[config.mk]
export PLATFORM = asap7
export DESIGN_NAME = simmem_linkedlist_bank_rr
export DESIGN_NICKNAME = d
export VERILOG_FILES = /design/src/rtl/simmem_linkedlist_bank_rr.sv
export SDC_FILE = /design/constraint.sdc
export NUM_CORES = 1
export LEC_CHECK = 0
export BUFFER_PORTS_ARGS = -buffer_cell BUFx2_ASAP7_75t_R
export CAP_MARGIN = 20
export CORE_UTILIZATION = 31
export CORNER = TC
export DETAILED_ROUTE_END_ITERATION = 8
export GPL_TIMING_DRIVEN = 0
export HOLD_SLACK_MARGIN = 8.0
export SLEW_MARGIN = 30
export SYNTH_ARGS = -nofsm -noshare
export SYNTH_HDL_FRONTEND = slang
export SYNTH_SLANG_ARGS = --single-unit
[constraint.sdc]
# times in ps, capacitances in fF
create_clock -name clk_i -period 1230 [get_ports clk_i]
set_clock_uncertainty 5 [all_clocks]
set_input_delay 123 -clock clk_i [delete_from_list [all_inputs] [get_ports clk_i]]
set_output_delay 123 -clock clk_i [all_outputs]
set_load 2 [all_outputs]
[src/rtl/simmem_linkedlist_bank_rr.sv]
// Multi-ID response bank: per-ID linked lists in one shared RAM, round-robin drain.
// Define SIMMEM_LINKEDLIST_BANK_FIXED_PRIO_EN for fixed lowest-ID-first arbitration.
module simmem_linkedlist_bank_rr #(
    parameter int unsigned StructWidth   = 32,
    parameter int unsigned TotalCapacity = 16,
    parameter int unsigned IDWidth       = 2,
    localparam int unsigned NumIds       = 1 << IDWidth,
    localparam int unsigned CntW         = $clog2(TotalCapacity + 1)
) (
    input  logic                     clk_i,
    input  logic                     rst_ni,
    input  logic [NumIds-1:0]        release_en_i,
    input  logic [StructWidth-1:0]   data_i,
    input  logic                     in_valid_i,
    output logic                     in_ready_o,
    output logic [StructWidth-1:0]   data_o,
    output logic                     out_valid_o,
    input  logic                     out_ready_i,
    output logic [CntW-1:0]          free_cnt_o,
    output logic [NumIds*CntW-1:0]   id_cnt_o
);

    localparam int unsigned IdxW = $clog2(TotalCapacity);

    logic [StructWidth-1:0] payload_q [TotalCapacity];
    logic [IdxW-1:0]        next_q    [TotalCapacity];
    logic [IdxW-1:0]        next_d    [TotalCapacity];
    logic [IdxW-1:0]        head_q    [NumIds];
    logic [IdxW-1:0]        head_d    [NumIds];
    logic [IdxW-1:0]        tail_q    [NumIds];
    logic [IdxW-1:0]        tail_d    [NumIds];
    logic [CntW-1:0]        cnt_q     [NumIds];
    logic [CntW-1:0]        cnt_d     [NumIds];

    logic [TotalCapacity-1:0] free_q, free_d;
    logic [CntW-1:0]          free_cnt_q, free_cnt_d;
    logic                     locked_q, locked_d;
    logic [IDWidth-1:0]       lsel_q, lsel_d;

    logic [NumIds-1:0]  elig;
    logic [IDWidth-1:0] arb_sel, sel, push_id;
    logic [IdxW-1:0]    alloc_idx;
    logic [CntW-1:0]    push_cnt;
    logic               push, pop;

`ifndef SIMMEM_LINKEDLIST_BANK_FIXED_PRIO_EN
    logic [IDWidth-1:0] rr_q, rr_d, cand;
`endif

    always_comb begin
        for (int i = 0; i < NumIds; i++) begin
            elig[i] = (cnt_q[i] != '0) && release_en_i[i];
            id_cnt_o[i*CntW +: CntW] = cnt_q[i];
        end
    end

    always_comb begin
        arb_sel = '0;
`ifdef SIMMEM_LINKEDLIST_BANK_FIXED_PRIO_EN
        for (int i = NumIds - 1; i >= 0; i--) begin
            if (elig[i]) arb_sel = IDWidth'(i);
        end
`else
        cand = '0;
        // Scan farthest-first so the nearest eligible ID after rr_q wins.
        for (int k = NumIds; k >= 1; k--) begin
            cand = rr_q + IDWidth'(k);
            if (elig[cand]) arb_sel = cand;
        end
`endif
    end

    always_comb begin
        alloc_idx = '0;
        for (int i = TotalCapacity - 1; i >= 0; i--) begin
            if (free_q[i]) alloc_idx = IdxW'(i);
        end
    end

    assign sel         = locked_q ? lsel_q : arb_sel;
    assign out_valid_o = locked_q || (|elig);
    assign data_o      = out_valid_o ? payload_q[head_q[sel]] : '0;
    assign in_ready_o  = rst_ni && (free_cnt_q != '0);
    assign free_cnt_o  = free_cnt_q;
    assign push        = in_valid_i && in_ready_o;
    assign pop         = out_valid_o && out_ready_i;
    assign push_id     = data_i[IDWidth-1:0];

    always_comb begin
        next_d     = next_q;
        head_d     = head_q;
        tail_d     = tail_q;
        cnt_d      = cnt_q;
        free_d     = free_q;
        locked_d   = locked_q;
        lsel_d     = lsel_q;
        push_cnt   = cnt_q[push_id];
`ifndef SIMMEM_LINKEDLIST_BANK_FIXED_PRIO_EN
        rr_d       = rr_q;
`endif
        if (pop) begin
            free_d[head_q[sel]] = 1'b1;
            head_d[sel]         = next_q[head_q[sel]];
            cnt_d[sel]          = cnt_q[sel] - CntW'(1);
            locked_d            = 1'b0;
`ifndef SIMMEM_LINKEDLIST_BANK_FIXED_PRIO_EN
            rr_d                = sel;
`endif
            if (sel == push_id) push_cnt = push_cnt - CntW'(1);
        end else if (out_valid_o) begin
            locked_d = 1'b1;
            lsel_d   = sel;
        end
        if (push) begin
            // A list drained by this cycle's pop restarts at the new entry.
            free_d[alloc_idx] = 1'b0;
            if (push_cnt == '0) head_d[push_id] = alloc_idx;
            else next_d[tail_q[push_id]] = alloc_idx;
            tail_d[push_id] = alloc_idx;
            cnt_d[push_id]  = cnt_d[push_id] + CntW'(1);
        end
        free_cnt_d = free_cnt_q - CntW'(push) + CntW'(pop);
    end

    always_ff @(posedge clk_i or negedge rst_ni) begin
        if (!rst_ni) begin
            for (int i = 0; i < TotalCapacity; i++) next_q[i] <= '0;
            for (int i = 0; i < NumIds; i++) begin
                head_q[i] <= '0;
                tail_q[i] <= '0;
                cnt_q[i]  <= '0;
            end
            free_q     <= '1;
            free_cnt_q <= CntW'(TotalCapacity);
            locked_q   <= 1'b0;
            lsel_q     <= '0;
`ifndef SIMMEM_LINKEDLIST_BANK_FIXED_PRIO_EN
            rr_q       <= IDWidth'(NumIds - 1);
`endif
        end else begin
            next_q     <= next_d;
            head_q     <= head_d;
            tail_q     <= tail_d;
            cnt_q      <= cnt_d;
            free_q     <= free_d;
            free_cnt_q <= free_cnt_d;
            locked_q   <= locked_d;
            lsel_q     <= lsel_d;
`ifndef SIMMEM_LINKEDLIST_BANK_FIXED_PRIO_EN
            rr_q       <= rr_d;
`endif
        end
    end

    always_ff @(posedge clk_i) begin
        if (push) payload_q[alloc_idx] <= data_i;
    end

    a_pop_nonempty: assert property (@(posedge clk_i) disable iff (!rst_ni)
        pop |-> cnt_q[sel] != '0);
    a_id_no_overflow: assert property (@(posedge clk_i) disable iff (!rst_ni)
        push |-> cnt_q[push_id] != CntW'(TotalCapacity));
    a_free_no_underflow: assert property (@(posedge clk_i) disable iff (!rst_ni)
        (push && !pop) |-> free_cnt_q != '0);
    a_free_no_overflow: assert property (@(posedge clk_i) disable iff (!rst_ni)
        (pop && !push) |-> free_cnt_q != CntW'(TotalCapacity));

endmodule

[asap7_excerpts/config.mk]
# From asap7/config.mk (excerpt)
# A value set with ?= is a default, which the design's own settings replace.
export DONT_USE_CELLS          = *x1p*_ASAP7* *xp*_ASAP7*
export DONT_USE_CELLS          += SDF* ICG*
export PLACE_DENSITY ?= 0.60
export MIN_ROUTING_LAYER       ?= M2
export MIN_CLK_ROUTING_LAYER   ?= M4
export MAX_ROUTING_LAYER       ?= M7
[asap7_excerpts/tech.lef]
# From asap7/lef/asap7_tech_1x_201209.lef (excerpt)
LAYER M1
  TYPE ROUTING ;
  DIRECTION VERTICAL ;
  PITCH 0.036 ;
  WIDTH 0.018 ;
END M1
LAYER M2
  TYPE ROUTING ;
  DIRECTION HORIZONTAL ;
  WIDTH 0.018 ;
  PITCH 0.045 0.036 ;
END M2
LAYER M3
  TYPE ROUTING ;
  DIRECTION VERTICAL ;
  PITCH 0.036 ;
  WIDTH 0.018 ;
END M3
LAYER M4
  TYPE ROUTING ;
  DIRECTION HORIZONTAL ;
  PITCH 0.048 ;
  WIDTH 0.024 ;
END M4
LAYER M5
  TYPE ROUTING ;
  DIRECTION VERTICAL ;
  PITCH 0.048 ;
  WIDTH 0.024 ;
END M5
LAYER M6
  TYPE ROUTING ;
  DIRECTION HORIZONTAL ;
  PITCH 0.064 ;
  WIDTH 0.032 ;
END M6
LAYER M7
  TYPE ROUTING ;
  DIRECTION VERTICAL ;
  PITCH 0.064 ;
  WIDTH 0.032 ;
  TYPE ROUTING ;
  DIRECTION VERTICAL ;
END M7
# From asap7/lef/asap7sc7p5t_28_R_1x_220121a.lef (excerpt)
SITE asap7sc7p5t
  CLASS CORE ;
  SIZE 0.054 BY 0.270 ;
END asap7sc7p5t
[asap7_excerpts/setRC.tcl]
# From asap7/setRC.tcl (excerpt)
# Resistance in kohm and capacitance in fF, per um of wire. Final timing uses extracted values instead.
set_layer_rc -layer M2 -resistance 4.62311E-02 -capacitance 1.84542E-01
set_layer_rc -layer M3 -resistance 3.63251E-02 -capacitance 1.53955E-01
set_layer_rc -layer M4 -resistance 2.03083E-02 -capacitance 1.89434E-01
set_layer_rc -layer M5 -resistance 1.93005E-02 -capacitance 1.71593E-01
set_layer_rc -layer M6 -resistance 1.18619E-02 -capacitance 1.76146E-01
set_layer_rc -layer M7 -resistance 1.25311E-02 -capacitance 1.47030E-01
set_wire_rc -signal -resistance 3.23151E-02 -capacitance 1.73323E-01
set_wire_rc -clock -resistance 5.13971E-02 -capacitance 1.44549E-01
[asap7_excerpts/cells.lib]
/* An excerpt, not the whole library; the values are those that the flow read. Cells: for some kinds
   of gate, the type with the most total area after synthesis of the first run. It also covers part
   of the worst setup path after layout of the first run. Delay tables are given for some arcs of
   that path. The other tables are samples, cut to their first index points. All files have the
   units and conditions of the first. Everything else is left out. */
/* asap7/lib/NLDM/asap7sc7p5t_AO_RVT_TT_nldm_211120.lib.gz */
library (asap7sc7p5t_AO_RVT_TT_nldm_211120) {
  delay_model : table_lookup;
  capacitive_load_unit (1,ff);
  leakage_power_unit : "1pW";
  time_unit : "1ps";
  voltage_unit : "1V";
  nom_temperature : 25;
  nom_voltage : 0.7;
  operating_conditions (PVT_0P7V_25C) {
    process : 1;
    temperature : 25;
    voltage : 0.7;
  }
  cell (AO21x1_ASAP7_75t_R) {
    area : 0.08748;
    leakage_power () {
      value : 121.333;
    }
    pin (Y) {
      direction : output;
      function : "(A1 * A2) + (B)";
    }
    pin (A1) {
      direction : input;
      capacitance : 0.556025;
    }
    pin (A2) {
      direction : input;
      capacitance : 0.57002;
    }
    pin (B) {
      direction : input;
      capacitance : 0.570737;
    }
  }
}
/* asap7/lib/NLDM/asap7sc7p5t_INVBUF_RVT_TT_nldm_220122.lib.gz */
library (asap7sc7p5t_INVBUF_RVT_TT_nldm_211120) {
  lu_table_template (delay_template_7x7_x1) {
    variable_1 : input_net_transition;
    variable_2 : total_output_net_capacitance;
  }
  cell (BUFx3_ASAP7_75t_R) {
    area : 0.08748;
    pin (Y) {
      direction : output;
      function : "A";
      timing () {
        related_pin : "A";
        timing_sense : positive_unate;
        timing_type : combinational;
        cell_rise (delay_template_7x7_x1) {
          index_1 ("5, 10, 20, 40, 80, 160, 320");
          index_2 ("1.44, 2.88, 5.76, 11.52, 23.04, 46.08, 92.16");
          values ( \
            "15.3359, 17.743, 21.9643, 29.8402, 45.2127, 75.7325, 136.685", \
            "17.108, 19.5031, 23.7218, 31.6066, 46.9681, 77.5072, 138.462", \
            "20.3993, 22.7706, 26.961, 34.7612, 50.1283, 80.6707, 141.619", \
            "25.6271, 28.069, 32.3295, 40.228, 55.5787, 85.9752, 146.954", \
            "32.6833, 35.2581, 39.5581, 47.4627, 62.842, 93.3083, 154.336", \
            "41.9449, 44.8229, 49.3642, 57.2867, 72.6131, 103.187, 164.469", \
            "53.6869, 56.99, 62.0785, 70.2437, 85.4655, 115.86, 176.886" \
          );
        }
      }
    }
    pin (A) {
      direction : input;
      capacitance : 0.62959;
    }
  }
}
/* asap7/lib/NLDM/asap7sc7p5t_OA_RVT_TT_nldm_211120.lib.gz */
library (asap7sc7p5t_OA_RVT_TT_nldm_211120) {
  cell (OA21x2_ASAP7_75t_R) {
    area : 0.10206;
    leakage_power () {
      value : 177.822;
    }
    pin (Y) {
      direction : output;
      function : "(A1 * B) + (A2 * B)";
    }
    pin (A1) {
      direction : input;
      capacitance : 0.554684;
    }
    pin (A2) {
      direction : input;
      capacitance : 0.584891;
    }
    pin (B) {
      direction : input;
      capacitance : 0.572654;
    }
  }
}
/* asap7/lib/NLDM/asap7sc7p5t_SEQ_RVT_TT_nldm_220123.lib */
library (asap7sc7p5t_SEQ_RVT_TT_nldm_220123) {
  power_lut_template (passive_power_template_7x1) {
    variable_1 : input_transition_time;
  }
  cell (DFFHQNx1_ASAP7_75t_R) {
    area : 0.2916;
    leakage_power () {
      value : 229.737;
    }
    pin (QN) {
      direction : output;
      function : "IQN";
    }
    pin (CLK) {
      direction : input;
      capacitance : 0.474736;
      internal_power () {
        when : "(!D * !QN)";
        fall_power (passive_power_template_7x1) {
          index_1 ("5, 10, 20");
          values ( \
            "0.573837, 0.570405, 0.564506" \
          );
        }
      }
    }
    pin (D) {
      direction : input;
      capacitance : 0.558822;
    }
    ff (IQN,IQNN) {
      clocked_on : "CLK";
      next_state : "!D";
    }
  }
}
/* asap7/lib/NLDM/asap7sc7p5t_SIMPLE_RVT_TT_nldm_211120.lib.gz */
library (asap7sc7p5t_SIMPLE_RVT_TT_nldm_211120) {
  lu_table_template (delay_template_7x7_x1) {
    variable_1 : input_net_transition;
    variable_2 : total_output_net_capacitance;
  }
  power_lut_template (power_template_7x7_x1) {
    variable_1 : input_transition_time;
    variable_2 : total_output_net_capacitance;
  }
  cell (AND5x2_ASAP7_75t_R) {
    area : 0.2916;
    pin (Y) {
      direction : output;
      function : "(A * B * C * D * E)";
      timing () {
        related_pin : "B";
        timing_sense : positive_unate;
        timing_type : combinational;
        cell_rise (delay_template_7x7_x1) {
          index_1 ("5, 10, 20, 40, 80, 160, 320");
          index_2 ("5.76, 11.52, 23.04, 46.08, 92.16, 184.32, 368.64");
          values ( \
            "44.8487, 57.9728, 81.7284, 127.631, 218.851, 401.14, 765.526", \
            "46.1304, 59.2539, 83.0092, 128.897, 220.129, 402.424, 766.809", \
            "48.5044, 61.6299, 85.394, 131.3, 222.523, 404.814, 769.2", \
            "53.0613, 66.2422, 90.0157, 135.926, 227.146, 409.444, 773.83", \
            "60.2541, 73.6135, 97.5918, 143.559, 234.815, 417.106, 781.489", \
            "69.7477, 83.212, 107.439, 153.951, 245.166, 427.416, 791.798", \
            "81.9008, 95.5901, 119.636, 165.988, 257.874, 440.492, 804.904" \
          );
        }
      }
    }
    pin (A) {
      direction : input;
      capacitance : 0.997415;
    }
    pin (B) {
      direction : input;
      capacitance : 0.948971;
    }
    pin (C) {
      direction : input;
      capacitance : 0.977818;
    }
    pin (D) {
      direction : input;
      capacitance : 0.947618;
    }
    pin (E) {
      direction : input;
      capacitance : 0.934934;
    }
  }
  cell (NAND2x1_ASAP7_75t_R) {
    area : 0.08748;
    leakage_power () {
      value : 91.2355;
    }
    pin (Y) {
      direction : output;
      function : "(!A) + (!B)";
      internal_power () {
        related_pin : "B";
        rise_power (power_template_7x7_x1) {
          index_1 ("5, 10");
          index_2 ("0.72, 1.44, 2.88");
          values ( \
            "0.193895, 0.201608, 0.207855", \
            "0.186267, 0.19231, 0.1993" \
          );
        }
      }
    }
    pin (A) {
      direction : input;
      capacitance : 0.990183;
    }
    pin (B) {
      direction : input;
      capacitance : 0.990331;
    }
  }
}
* Cells and area after synthesis of the first run, for the excerpt's cell types
Instances and area:
- DFFHQNx1 | number 512, area 149.299 um^2
- NAND2x1 | number 860, area 75.233 um^2
- OA21x2 | number 584, area 59.603 um^2
- AO21x1 | number 332, area 29.043 um^2
- BUFx3 | number 35, area 3.062 um^2
- AND5x2 | number 3, area 0.875 um^2
- other types (34) | number 1329, area 162.377 um^2
- all cells | number 3655, area 479.492 um^2

* Cell delays on the worst setup path of the routed design of the first run
With extracted wires. A load is pins plus wire; the timer also models wire resistance, so a delay can differ from the table's value at that load.
Start of the path: path type flip-flop to output port, clock arrival at the launching flip-flop 102.7 ps
Arcs:
- DFFASRHQNx1 | timing arc CLK -> QN, transitions rise -> rise, input wire delay 0.0 ps, input slew 16.4 ps, fanout 4, load capacitance 4.18 fF, cell delay 75.0 ps
- AND5x2 | timing arc B -> Y, transitions rise -> rise, input wire delay 0.5 ps, input slew 52.1 ps, fanout 3, load capacitance 4.22 fF, cell delay 51.3 ps
- OR2x2 | timing arc B -> Y, transitions rise -> rise, input wire delay 1.1 ps, input slew 29.8 ps, fanout 3, load capacitance 1.76 fF, cell delay 26.3 ps
- AO32x2 | timing arc B1 -> Y, transitions rise -> rise, input wire delay 0.2 ps, input slew 12.9 ps, fanout 3, load capacitance 2.82 fF, cell delay 34.8 ps
- AOI211x1 | timing arc A1 -> Y, transitions rise -> fall, input wire delay 0.2 ps, input slew 22.0 ps, fanout 8, load capacitance 8.12 fF, cell delay 60.3 ps
- OR3x2 | timing arc B -> Y, transitions fall -> fall, input wire delay 1.4 ps, input slew 115.1 ps, fanout 9, load capacitance 7.14 fF, cell delay 69.5 ps
- AOI22x1 | timing arc B1 -> Y, transitions fall -> rise, input wire delay 1.6 ps, input slew 37.9 ps, fanout 3, load capacitance 1.79 fF, cell delay 25.1 ps
- BUFx2 | timing arc A -> Y, transitions rise -> rise, input wire delay 0.1 ps, input slew 39.5 ps, fanout 10, load capacitance 8.80 fF, cell delay 42.4 ps
- BUFx3 | timing arc A -> Y, transitions rise -> rise, input wire delay 0.7 ps, input slew 44.8 ps, fanout 10, load capacitance 13.51 fF, cell delay 39.0 ps
- BUFx2 | timing arc A -> Y, transitions rise -> rise, input wire delay 10.7 ps, input slew 57.9 ps, fanout 10, load capacitance 17.67 fF, cell delay 61.6 ps
- NAND2x1 | timing arc B -> Y, transitions rise -> fall, input wire delay 2.1 ps, input slew 87.8 ps, fanout 1, load capacitance 0.70 fF, cell delay 16.1 ps
- AO21x1 | timing arc A1 -> Y, transitions fall -> fall, input wire delay 0.1 ps, input slew 20.9 ps, fanout 1, load capacitance 1.19 fF, cell delay 26.6 ps
- AO32x1 | timing arc A2 -> Y, transitions fall -> fall, input wire delay 0.2 ps, input slew 13.8 ps, fanout 1, load capacitance 0.88 fF, cell delay 31.0 ps
- AO22x1 | timing arc A2 -> Y, transitions fall -> fall, input wire delay 0.1 ps, input slew 13.3 ps, fanout 1, load capacitance 2.62 fF, cell delay 34.2 ps
- BUFx2 | timing arc A -> Y, transitions fall -> fall, input wire delay 1.0 ps, input slew 25.6 ps, fanout 1, load capacitance 2.23 fF, cell delay 27.2 ps
End of the path: arrival 743.3 ps, data required time 1102.0 ps, setup slack 358.7 ps

==> out/summary.json, run 1 <==
{
  "grt_pass1_wl": {"value": 21200, "unit": "µm"},
  "post-route-period-util": {"value": 0.708},
  "timing.hold.worst.class": {"value": "in -> async"},
  "grt.overflow.total": {"value": 0},
  "post_synth_instance_area": {"value": 479, "unit": "µm²"},
  "vias_per_cell": {"value": 8.49},
  "maxSlewViolCount": {"value": 0},
  "critPathSlowestCell": {"value": "DFFASRHQNx1"},
  "worstMarginPinSlew": {"value": 169, "unit": "ps"},
  "share_of_synthesized_flip_flops_with_an_asynchronous_set_or_reset": {"value": 0.217},
  "status": {"value": "finished, final reports clean"},
  "layout_setup_ws": {"value": 359, "unit": "ps"},
  "port_buffer_count": {"value": 98},
  "cts_htree_levels": {"value": 2},
  "timing_hold_violations_final": {"value": 0},
  "finalNonFillerCells": {"value": 4332},
  "post_synth_inst_count": {"value": 3655},
  "synth_top_cell_by_area": {"value": "DFFHQNx1"},
  "critPathArrivalTime": {"value": 743, "unit": "ps"},
  "data_required_time_of_the_worst_path": {"value": 1102, "unit": "ps"},
  "worst-path-max-fanout": {"value": 10},
  "via_count": {"value": 36800},
  "dp.final_hpwl": {"value": 11000, "unit": "µm"},
  "ys_ff_latch": {"value": 654},
  "critical_path.n_buffers_inverters": {"value": 4},
  "detail_route.wl_per_cell": {"value": 3.60, "unit": "µm"},
  "worst-setup-path-type": {"value": "reg -> out"},
  "worst_ir_drop_vdd": {"value": 2.06, "unit": "mV"},
  "report.final.setup_viol": {"value": 0},
  "total_cts_buffers": {"value": 39},
  "cts_tree": {"value": "built"},
  "placed_area": {"value": 505, "unit": "µm²"},
  "yosys.cell_types.count": {"value": 40},
  "timing.final.crit_period": {"value": 871, "unit": "ps"},
  "cts_root_buf": {"value": "BUFx8"},
  "synthFlopType": {"value": "DFFHQNx1"},
  "rsz0062_at_grt": {"value": "no"},
  "preCtsSetupSlack": {"value": 444, "unit": "ps"},
  "post_route_cells_drive_above_1_share": {"value": 0.363},
  "static-leakage-power": {"value": 458, "unit": "nW"},
  "track_usage": {"value": 0.106},
  "worst_skew_pair.late_latency": {"value": 104, "unit": "ps"},
  "syn2layout_area_growth": {"value": 8.81, "unit": "%"},
  "timing.critical_path.cells": {"value": "AND5x2 -> OR2x2 -> AO32x2 -> AOI211x1 -> OR3x2 -> AOI22x1 -> BUFx2 -> BUFx3 -> BUFx2 -> NAND2x1 -> AO21x1 -> AO32x1 -> AO22x1 -> BUFx2"},
  "placed_cells_incl_taps": {"value": 4260},
  "initial_core_util": {"value": 0.312},
  "finish.instance_area": {"value": 522, "unit": "µm²"},
  "coreArea": {"value": 1540, "unit": "µm²"},
  "drc": {"value": 0},
  "die_height": {"value": 41.3, "unit": "µm"},
  "firstDrtPassIters": {"value": 4},
  "timing.critical_path.mode_cell": {"value": "BUFx2"},
  "io_pins": {"value": 99},
  "cell_with_the_most_instances_after_synthesis": {"value": "NAND2x1"},
  "antennaDiodeCount": {"value": 0},
  "startpoint_type": {"value": "flop"},
  "path_delay_family": {"value": "compound AO/OA/AOI/OAI gates"},
  "end_kind": {"value": "output pin"},
  "synth.yosys.seq_area_share": {"value": 0.424},
  "net_count_final": {"value": 3980},
  "detail_route.wirelength": {"value": 15600, "unit": "µm"},
  "relSlewSlack": {"value": 0.470},
  "pin_count_of_the_biggest_net_entering_global_routing": {"value": 49},
  "cts.clk_slew.worst_paths": {"value": 17, "unit": "ps"},
  "antenna_left": {"value": 0},
  "synth_largest_type_area_fraction": {"value": 0.311},
  "die-width": {"value": 41.3, "unit": "µm"},
  "post_synth_main_area_contributors": {"value": "DFFHQNx1, NAND2x1, OA21x2"},
  "floorplan.die_area": {"value": 1710, "unit": "µm²"},
  "achievable_frequency": {"value": 1150, "unit": "MHz"},
  "ys.warnings.count": {"value": 1},
  "initialDrtViolationCount": {"value": 775},
  "yosys-top-cells-count": {"value": "NAND2x1, OA21x2, DFFHQNx1"},
  "cellPowerDensity": {"value": 6280, "unit": "nW/µm²"},
  "timing.critical_path.slowest_cell_delay": {"value": 75, "unit": "ps"},
  "rows": {"value": 145},
  "timing.setup.tns": {"value": 0, "unit": "ps"},
  "clock_path_buffers": {"value": 3},
  "syn_avg_cell_area": {"value": 0.131, "unit": "µm²"},
  "clock-sinks": {"value": 654},
  "final_replace_weighted_congestion": {"value": 0.606},
  "maxCapViolations": {"value": 0},
  "number_of_global_route_vias_before_repair": {"value": 29900}
}
[final cells by class]
type / instances / area [µm²]
Fill cell: 7171 / 1020
Multi-Input combinational cell: 2518 / 245
Sequential cell: 654 / 203
Buffer: 316 / 23.8
Clock buffer: 59 / 14.9
Tap cell: 363 / 10.6
Timing Repair Buffer: 102 / 8.60
Inverter: 166 / 7.26
Tie cell: 142 / 6.21
Clock inverter: 12 / 1.95
[metal layers]
| layer | track usage | routed length (µm) |
|---|---|---|
| M2 | 0.260 | 6050 |
| M3 | 0.203 | 7100 |
| M4 | 0.0384 | 2080 |
| M5 | 0.0169 | 362 |
| M6 | 0 | 5 |
| M7 | 0 | 0 |
[power by group]
group          total [mW]  switching, mW  internal [mW]
Clock               0.504          0.245          0.259
Sequential           1.15          0.163          0.986
Combinational        1.62          0.865          0.757
Total                3.28           1.27           2.00
[cell usage in the layout, fill, tap and decap left out, types with 4 or more instances in the layout]
master,synthesis,routed
DFFHQNx1,512,512
NOR2x1,37,37
AO32x1,46,46
AND4x1,13,13
BUFx6f,4,5
AO21x1,332,332
AOI221x1,12,12
XNOR2x2,12,12
BUFx2,277,381
INVx3,0,6
NAND3x1,4,4
BUFx10,0,5
OR3x1,55,55
AO22x1,23,23
AOI211x1,4,4
AND3x1,35,35
AO221x1,16,16
NAND2x1,860,860
BUFx24,0,5
AND2x2,178,178
OR4x1,11,11
BUFx16f,0,34
OAI21x1,9,9
AO33x2,4,4
BUFx3,35,35
BUFx8,0,5
AND5x1,4,4
OA21x2,584,584
DFFASRHQNx1,142,142
BUFx4f,0,6
NOR3x1,4,4
AOI21x1,97,97
INVx1,166,166
TIEHIx1,1,142
OA211x2,133,133
OR2x2,22,22
AO211x2,6,6
[path summary, 6_finish.rpt]
| kind | from | endpoint | slack, ps | cells past startpoint |
|---|---|---|---|---|
| setup / recovery | id_cnt_o[0] | data_o[26] | 359 | 14 |
| hold / removal | rst_ni | id_cnt_o[12] | 22 | 2 |
| setup reg to reg | id_cnt_o[5] | head_q[0] | 608 | 12 |
| hold reg to reg | payload_q[0][21] | payload_q[0][21] | 60 | 2 |
| max in group asynchronous | rst_ni | next_q[59] | 1079 | 4 |
| min in group clk_i | data_i[14] | payload_q[6][14] | 46 | 2 |
[per-stage QoR]
stage / power [mW] / util / hold slack, ps
final: 3.28 / 0.339 / 21.5
after global routing: 3.35 / 0.339 / 12.0
after CTS: 3.26 / 0.339 / 10.8
after detailed placement: 2.76 / 0.328 / 59.7
after global placement: 2.76 / 0.328 / 59.7
after floorplan: 2.39 / - / 58.6
[kinds of logic (layout without fill, tap and decap cells)]
kind of cell             Yosys count  in the layout  share of synthesized area
adder cells (fa/ha/maj)            1              1                   0.000426
other                              1            142                  0.0000912
flip-flops                       654            654                      0.424
XOR/XNOR                          15             15                    0.00502
buffers and inverters            482            655                     0.0649
AND/OR/NAND/NOR                 1228           1228                      0.228
AO/OA/AOI/OAI                   1274           1274                      0.278
[flip-flops by register name, indices dropped and copies added, names as in the netlist, 2 cells and up]
signal      cells
payload_q     512
next_q         64
id_cnt_o       20
free_q         16
head_q         16
tail_q         16
free_cnt_o      5
lsel_q          2
rr_q            2
[repair_timing]
action / in CTS / in global routing
hold buffers: 1 / 0
endpoints found under the hold margin: 6 / 0
setup buffers: 0 / 0
gates resized for setup: 0 / 0
No activity file was read; power rests on OpenSTA's default activity.
==> run 2, diff against run 1 <==
Settings changed: ABC_AREA from default to 1.
Clock period 1230 ps to 745 ps, I/O delays scaled along.
==> run 2 against run 1 <==
Effect of this change:
- cell count increased by 12%
- clock power up 62%
- largest cell class unchanged
- die area is 6.3% higher
- design area up 9.5%
==> out/summary.json, run 2 <==
{
  "data_required_time_of_the_worst_path": {"value": 666, "unit": "ps", "change": "-437 ps"},
  "share_of_synthesized_flip_flops_with_an_asynchronous_set_or_reset": {"value": 0.217, "change": "unchanged"},
  "io_pins": {"value": 99, "change": "unchanged"},
  "via_count": {"value": 37400, "change": "+1.7%"},
  "number_of_global_route_vias_before_repair": {"value": 32200, "change": "+7.5%"},
  "post-route-period-util": {"value": 0.995},
  "static-leakage-power": {"value": 484, "unit": "nW", "change": "+5.6%"},
  "post_synth_inst_count": {"value": 4022, "change": "+10%"},
  "critPathSlowestCell": {"value": "DFFASRHQNx1"},
  "worst_case_register_to_register_setup_slack": {"value": 111, "unit": "ps", "change": "-497 ps"},
  "cts_root_buf": {"value": "BUFx8"},
  "worst_r2r_startpoint": {"value": "id_cnt_o[6]"},
  "cts_tree": {"value": "built"},
  "syn_avg_cell_area": {"value": 0.127, "unit": "µm²", "change": "-3.1%"},
  "path_delay_family": {"value": "compound AO/OA/AOI/OAI gates"},
  "hold-path-endpoint": {"value": "payload_q[13][4]"},
  "clock-sinks": {"value": 654, "change": "unchanged"},
  "gr-usage-m3": {"value": 0.199, "change": "-0.00459"},
  "report.final.setup_viol": {"value": 0, "change": "unchanged"},
  "pin_count_of_the_biggest_net_entering_global_routing": {"value": 51, "change": "+4.1%"},
  "timing.final.crit_period": {"value": 741, "unit": "ps"},
  "finish.instance_area": {"value": 571, "unit": "µm²", "change": "+9.5%"},
  "relSlewSlack": {"value": 0.590, "change": "+0.119"},
  "cts_htree_levels": {"value": 2, "change": "unchanged"},
  "r2r.worst_path.cells": {"value": 20, "change": "+8"},
  "net_count_final": {"value": 4468, "change": "+12%"},
  "floorplan.die_area": {"value": 1820, "unit": "µm²", "change": "+6.3%"},
  "final_replace_weighted_congestion": {"value": 0.588, "change": "-3.0%"},
  "worst-setup-path-type": {"value": "reg -> out"},
  "maxCapViolations": {"value": 0, "change": "unchanged"},
  "ys_ff_latch": {"value": 654, "change": "unchanged"},
  "worst_skew_pair.late_latency": {"value": 102, "unit": "ps", "change": "about the same"},
  "achievable_frequency": {"value": 1350, "unit": "MHz"},
  "leading_cell_types_in_the_layout_fill_and_taps_excluded": {"value": "NOR2x1, AO21x1, DFFHQNx1"},
  "critPathArrivalTime": {"value": 662, "unit": "ps", "change": "-81 ps"},
  "post_synth_instance_area": {"value": 511, "unit": "µm²", "change": "+6.7%"},
  "filler_cell_count": {"value": 7877, "change": "+9.8%"},
  "rr_endpoint": {"value": "next_q[20]"},
  "critical_path.n_buffers_inverters": {"value": 6, "change": "+2"},
  "post_synth_main_area_contributors": {"value": "DFFHQNx1, NOR2x1, DFFASRHQNx1"},
  "total_cts_buffers": {"value": 38, "change": "-2.6%"},
  "cp_num_cells": {"value": 22, "change": "+8"},
  "track_usage": {"value": 0.0975, "change": "-0.00849"},
  "seq_cell_area": {"value": 203, "unit": "µm²", "change": "unchanged"},
  "synth_largest_type_area_fraction": {"value": 0.292, "change": "-0.0194"},
  "post_route_cells_drive_above_1_share": {"value": 0.162, "change": "-0.201"},
  "timing.critical_path.cells": {"value": "BUFx3 -> NAND3x1 -> OAI21x1 -> NOR2x1 -> OAI21x1 -> NAND2x1 -> NAND2x1 -> AOI21x1 -> OAI21x1 -> BUFx6f -> NAND3x1 -> AOI21x1 -> NOR2x2 -> BUFx3 -> BUFx6f -> BUFx12f -> NOR2x1 -> OAI21x1 -> AOI21x1 -> NOR2x1 -> AOI21x1 -> BUFx3"},
  "antenna_left": {"value": 0, "change": "unchanged"},
  "firstDrtPassIters": {"value": 4, "change": "unchanged"},
  "yosys-top-cells-count": {"value": "NOR2x1, AO21x1, DFFHQNx1"},
  "port_buffer_count": {"value": 96, "change": "-2.0%"},
  "synthFlopType": {"value": "DFFHQNx1"},
  "die-width": {"value": 42.6, "unit": "µm", "change": "+3.1%"},
  "initialDrtViolationCount": {"value": 660, "change": "-15%"},
  "m2_usage": {"value": 0.235, "change": "-0.0250"},
  "clock_path_buffers": {"value": 3, "change": "unchanged"},
  "end_kind": {"value": "output pin"},
  "vias_per_cell": {"value": 7.75, "change": "-8.8%"},
  "dp.final_hpwl": {"value": 10200, "unit": "µm", "change": "-6.7%"},
  "rows": {"value": 150, "change": "+3.4%"},
  "cts.clk_slew.worst_paths": {"value": 18, "unit": "ps", "change": "about the same"},
  "rsz0062_at_grt": {"value": "yes"},
  "placed_area": {"value": 537, "unit": "µm²", "change": "+6.3%"},
  "hold_depth": {"value": 3},
  "globalRoute.busiestLayer": {"value": "M2"},
  "finish.utilization": {"value": 0.348, "change": "+0.00833"},
  "cellPowerDensity": {"value": 12800, "unit": "nW/µm²", "change": "+100%"},
  "grt.overflow.total": {"value": 0, "change": "unchanged"},
  "worst_ir_drop_vdd": {"value": 7.02, "unit": "mV", "change": "+240%"},
  "initial_core_util": {"value": 0.311, "change": "-0.000596"},
  "grtUsagem4": {"value": 0.0233, "change": "-0.0151"},
  "syn2layout_area_growth": {"value": 11.7, "unit": "%"},
  "hold_slack": {"value": 16.6, "unit": "ps", "change": "-4.95 ps"},
  "detail_route.wl_per_cell": {"value": 3.14, "unit": "µm", "change": "-13%"},
  "multi_input_area": {"value": 276, "unit": "µm²", "change": "+13%"},
  "ys.warnings.count": {"value": 1, "change": "unchanged"},
  "timing_hold_violations_final": {"value": 0, "change": "unchanged"},
  "worstMarginPinSlew": {"value": 131, "unit": "ps", "change": "-38.2 ps"},
  "worst-path-max-fanout": {"value": 10, "change": "unchanged"},
  "synth_top_cell_by_area": {"value": "DFFHQNx1"},
  "coreArea": {"value": 1640, "unit": "µm²", "change": "+6.9%"},
  "cell_with_the_most_instances_after_synthesis": {"value": "NOR2x1"},
  "hold_path.startpoint": {"value": "data_i[4]"},
  "timing.hold.worst.class": {"value": "in -> reg"},
  "status": {"value": "finished, final reports clean"},
  "drc": {"value": 0, "change": "unchanged"},
  "detail_route.wirelength": {"value": 15200, "unit": "µm", "change": "-2.9%"},
  "startpoint_type": {"value": "flop"},
  "yosys.cell_types.count": {"value": 36, "change": "-10%"},
  "antennaDiodeCount": {"value": 0, "change": "unchanged"},
  "grt_pass1_wl": {"value": 21100, "unit": "µm", "change": "-0.42%"},
  "largest_register_ff_count": {"value": 512, "change": "unchanged"},
  "maxSlewViolCount": {"value": 0, "change": "unchanged"},
  "leading_cell_type_in_the_layout_fill_and_taps_excluded": {"value": "NOR2x1"},
  "synth.yosys.seq_area_share": {"value": 0.397, "change": "-0.0264"},
  "max_flop_register": {"value": "payload_q"},
  "timing.critical_path.slowest_cell_delay": {"value": 69, "unit": "ps", "change": "-6 ps"},
  "die_height": {"value": 42.6, "unit": "µm", "change": "+3.1%"}
}
run 2: final cells by class:
type,count,share of cell area
tap,376,0.0192
inverter,193,0.0158
tie,142,0.0109
clock inverter,9,0.00271
clock buffer,60,0.0263
sequential,654,0.356
buffer,308,0.0515
timing repair buffer,225,0.0340
multi-input combinational,2865,0.484
run 2: worst reg2reg max path: cells and delay by family, from the launching register on:
| kind | cells | stage delay (ps) |
|---|---|---|
| simple gates | 10 | 229 |
| compound gates | 4 | 123 |
| flops | 1 | 72 |
| buf+inv | 6 | 182 |
run 2: per-stage QoR:
step | worst slack [ps] | cells | setup TNS [ps] | total power, mW
finish | 3.51 | 4832 | 0 | 7.29
global route | -14.5 | 4832 | -266 | 7.54
CTS | 0.255 | 4795 | 0 | 7.10
detailed placement | -15.3 | 4638 | -25.0 | 6.08
global placement | -39.0 | 4635 | -4733 | 6.06
floorplan | 144 | 4163 | 0 | 5.11
run 2: worst max-delay path by stage:
stage / from / to / slack [ps]
after detailed placement: id_cnt_o[14] / data_o[30] / -15
after global placement: rst_ni / payload_q[12][10] / -39
final: id_cnt_o[1] / data_o[30] / 4
after global routing: id_cnt_o[1] / data_o[19] / -14
after floorplan: id_cnt_o[8] / data_o[22] / 144
after CTS: id_cnt_o[6] / data_o[30] / 0.3
run 2: power by group:
| group | internal [mW] | switching (mW) |
|---|---|---|
| sequential | 1.38 | 0.169 |
| clock | 0.426 | 0.393 |
| combinational | 1.81 | 3.11 |
| total | 3.62 | 3.67 |
run 2: per-layer routing:
| layer | routed length (µm) | part of all wire | vias up |
|---|---|---|---|
| M4 | 1440 | 0.095 | 240 |
| M3 | 7310 | 0.48 | 2161 |
| M7 | 0 | 0 | - |
| M1 | - | - | 13700 |
| M6 | 0 | 0 | 0 |
| M2 | 6040 | 0.40 | 21400 |
| M5 | 368 | 0.024 | 2 |
run 2: repair_timing:
item,in CTS,in global routing
endpoints found under the setup margin,32,32
setup buffers,31,34
hold buffers,57,0
endpoints found under the hold margin,274,0
pin swaps,12,43
gates cloned,0,4
gates resized for setup,145,80
run 2: logic make-up (layout without fill, tap and decap cells):
kind of cell | after synthesis | after routing | synth area share
and+or+nand+nor | 1624 | 1624 | 0.287
AOI/OAI and AO/OA | 1227 | 1227 | 0.247
DFF | 654 | 654 | 0.397
buffers and inverters | 502 | 795 | 0.0643
xor gates and xnor gates | 13 | 13 | 0.00408
adders and majority gates | 1 | 1 | 0.000399
other | 1 | 142 | 0.0000855
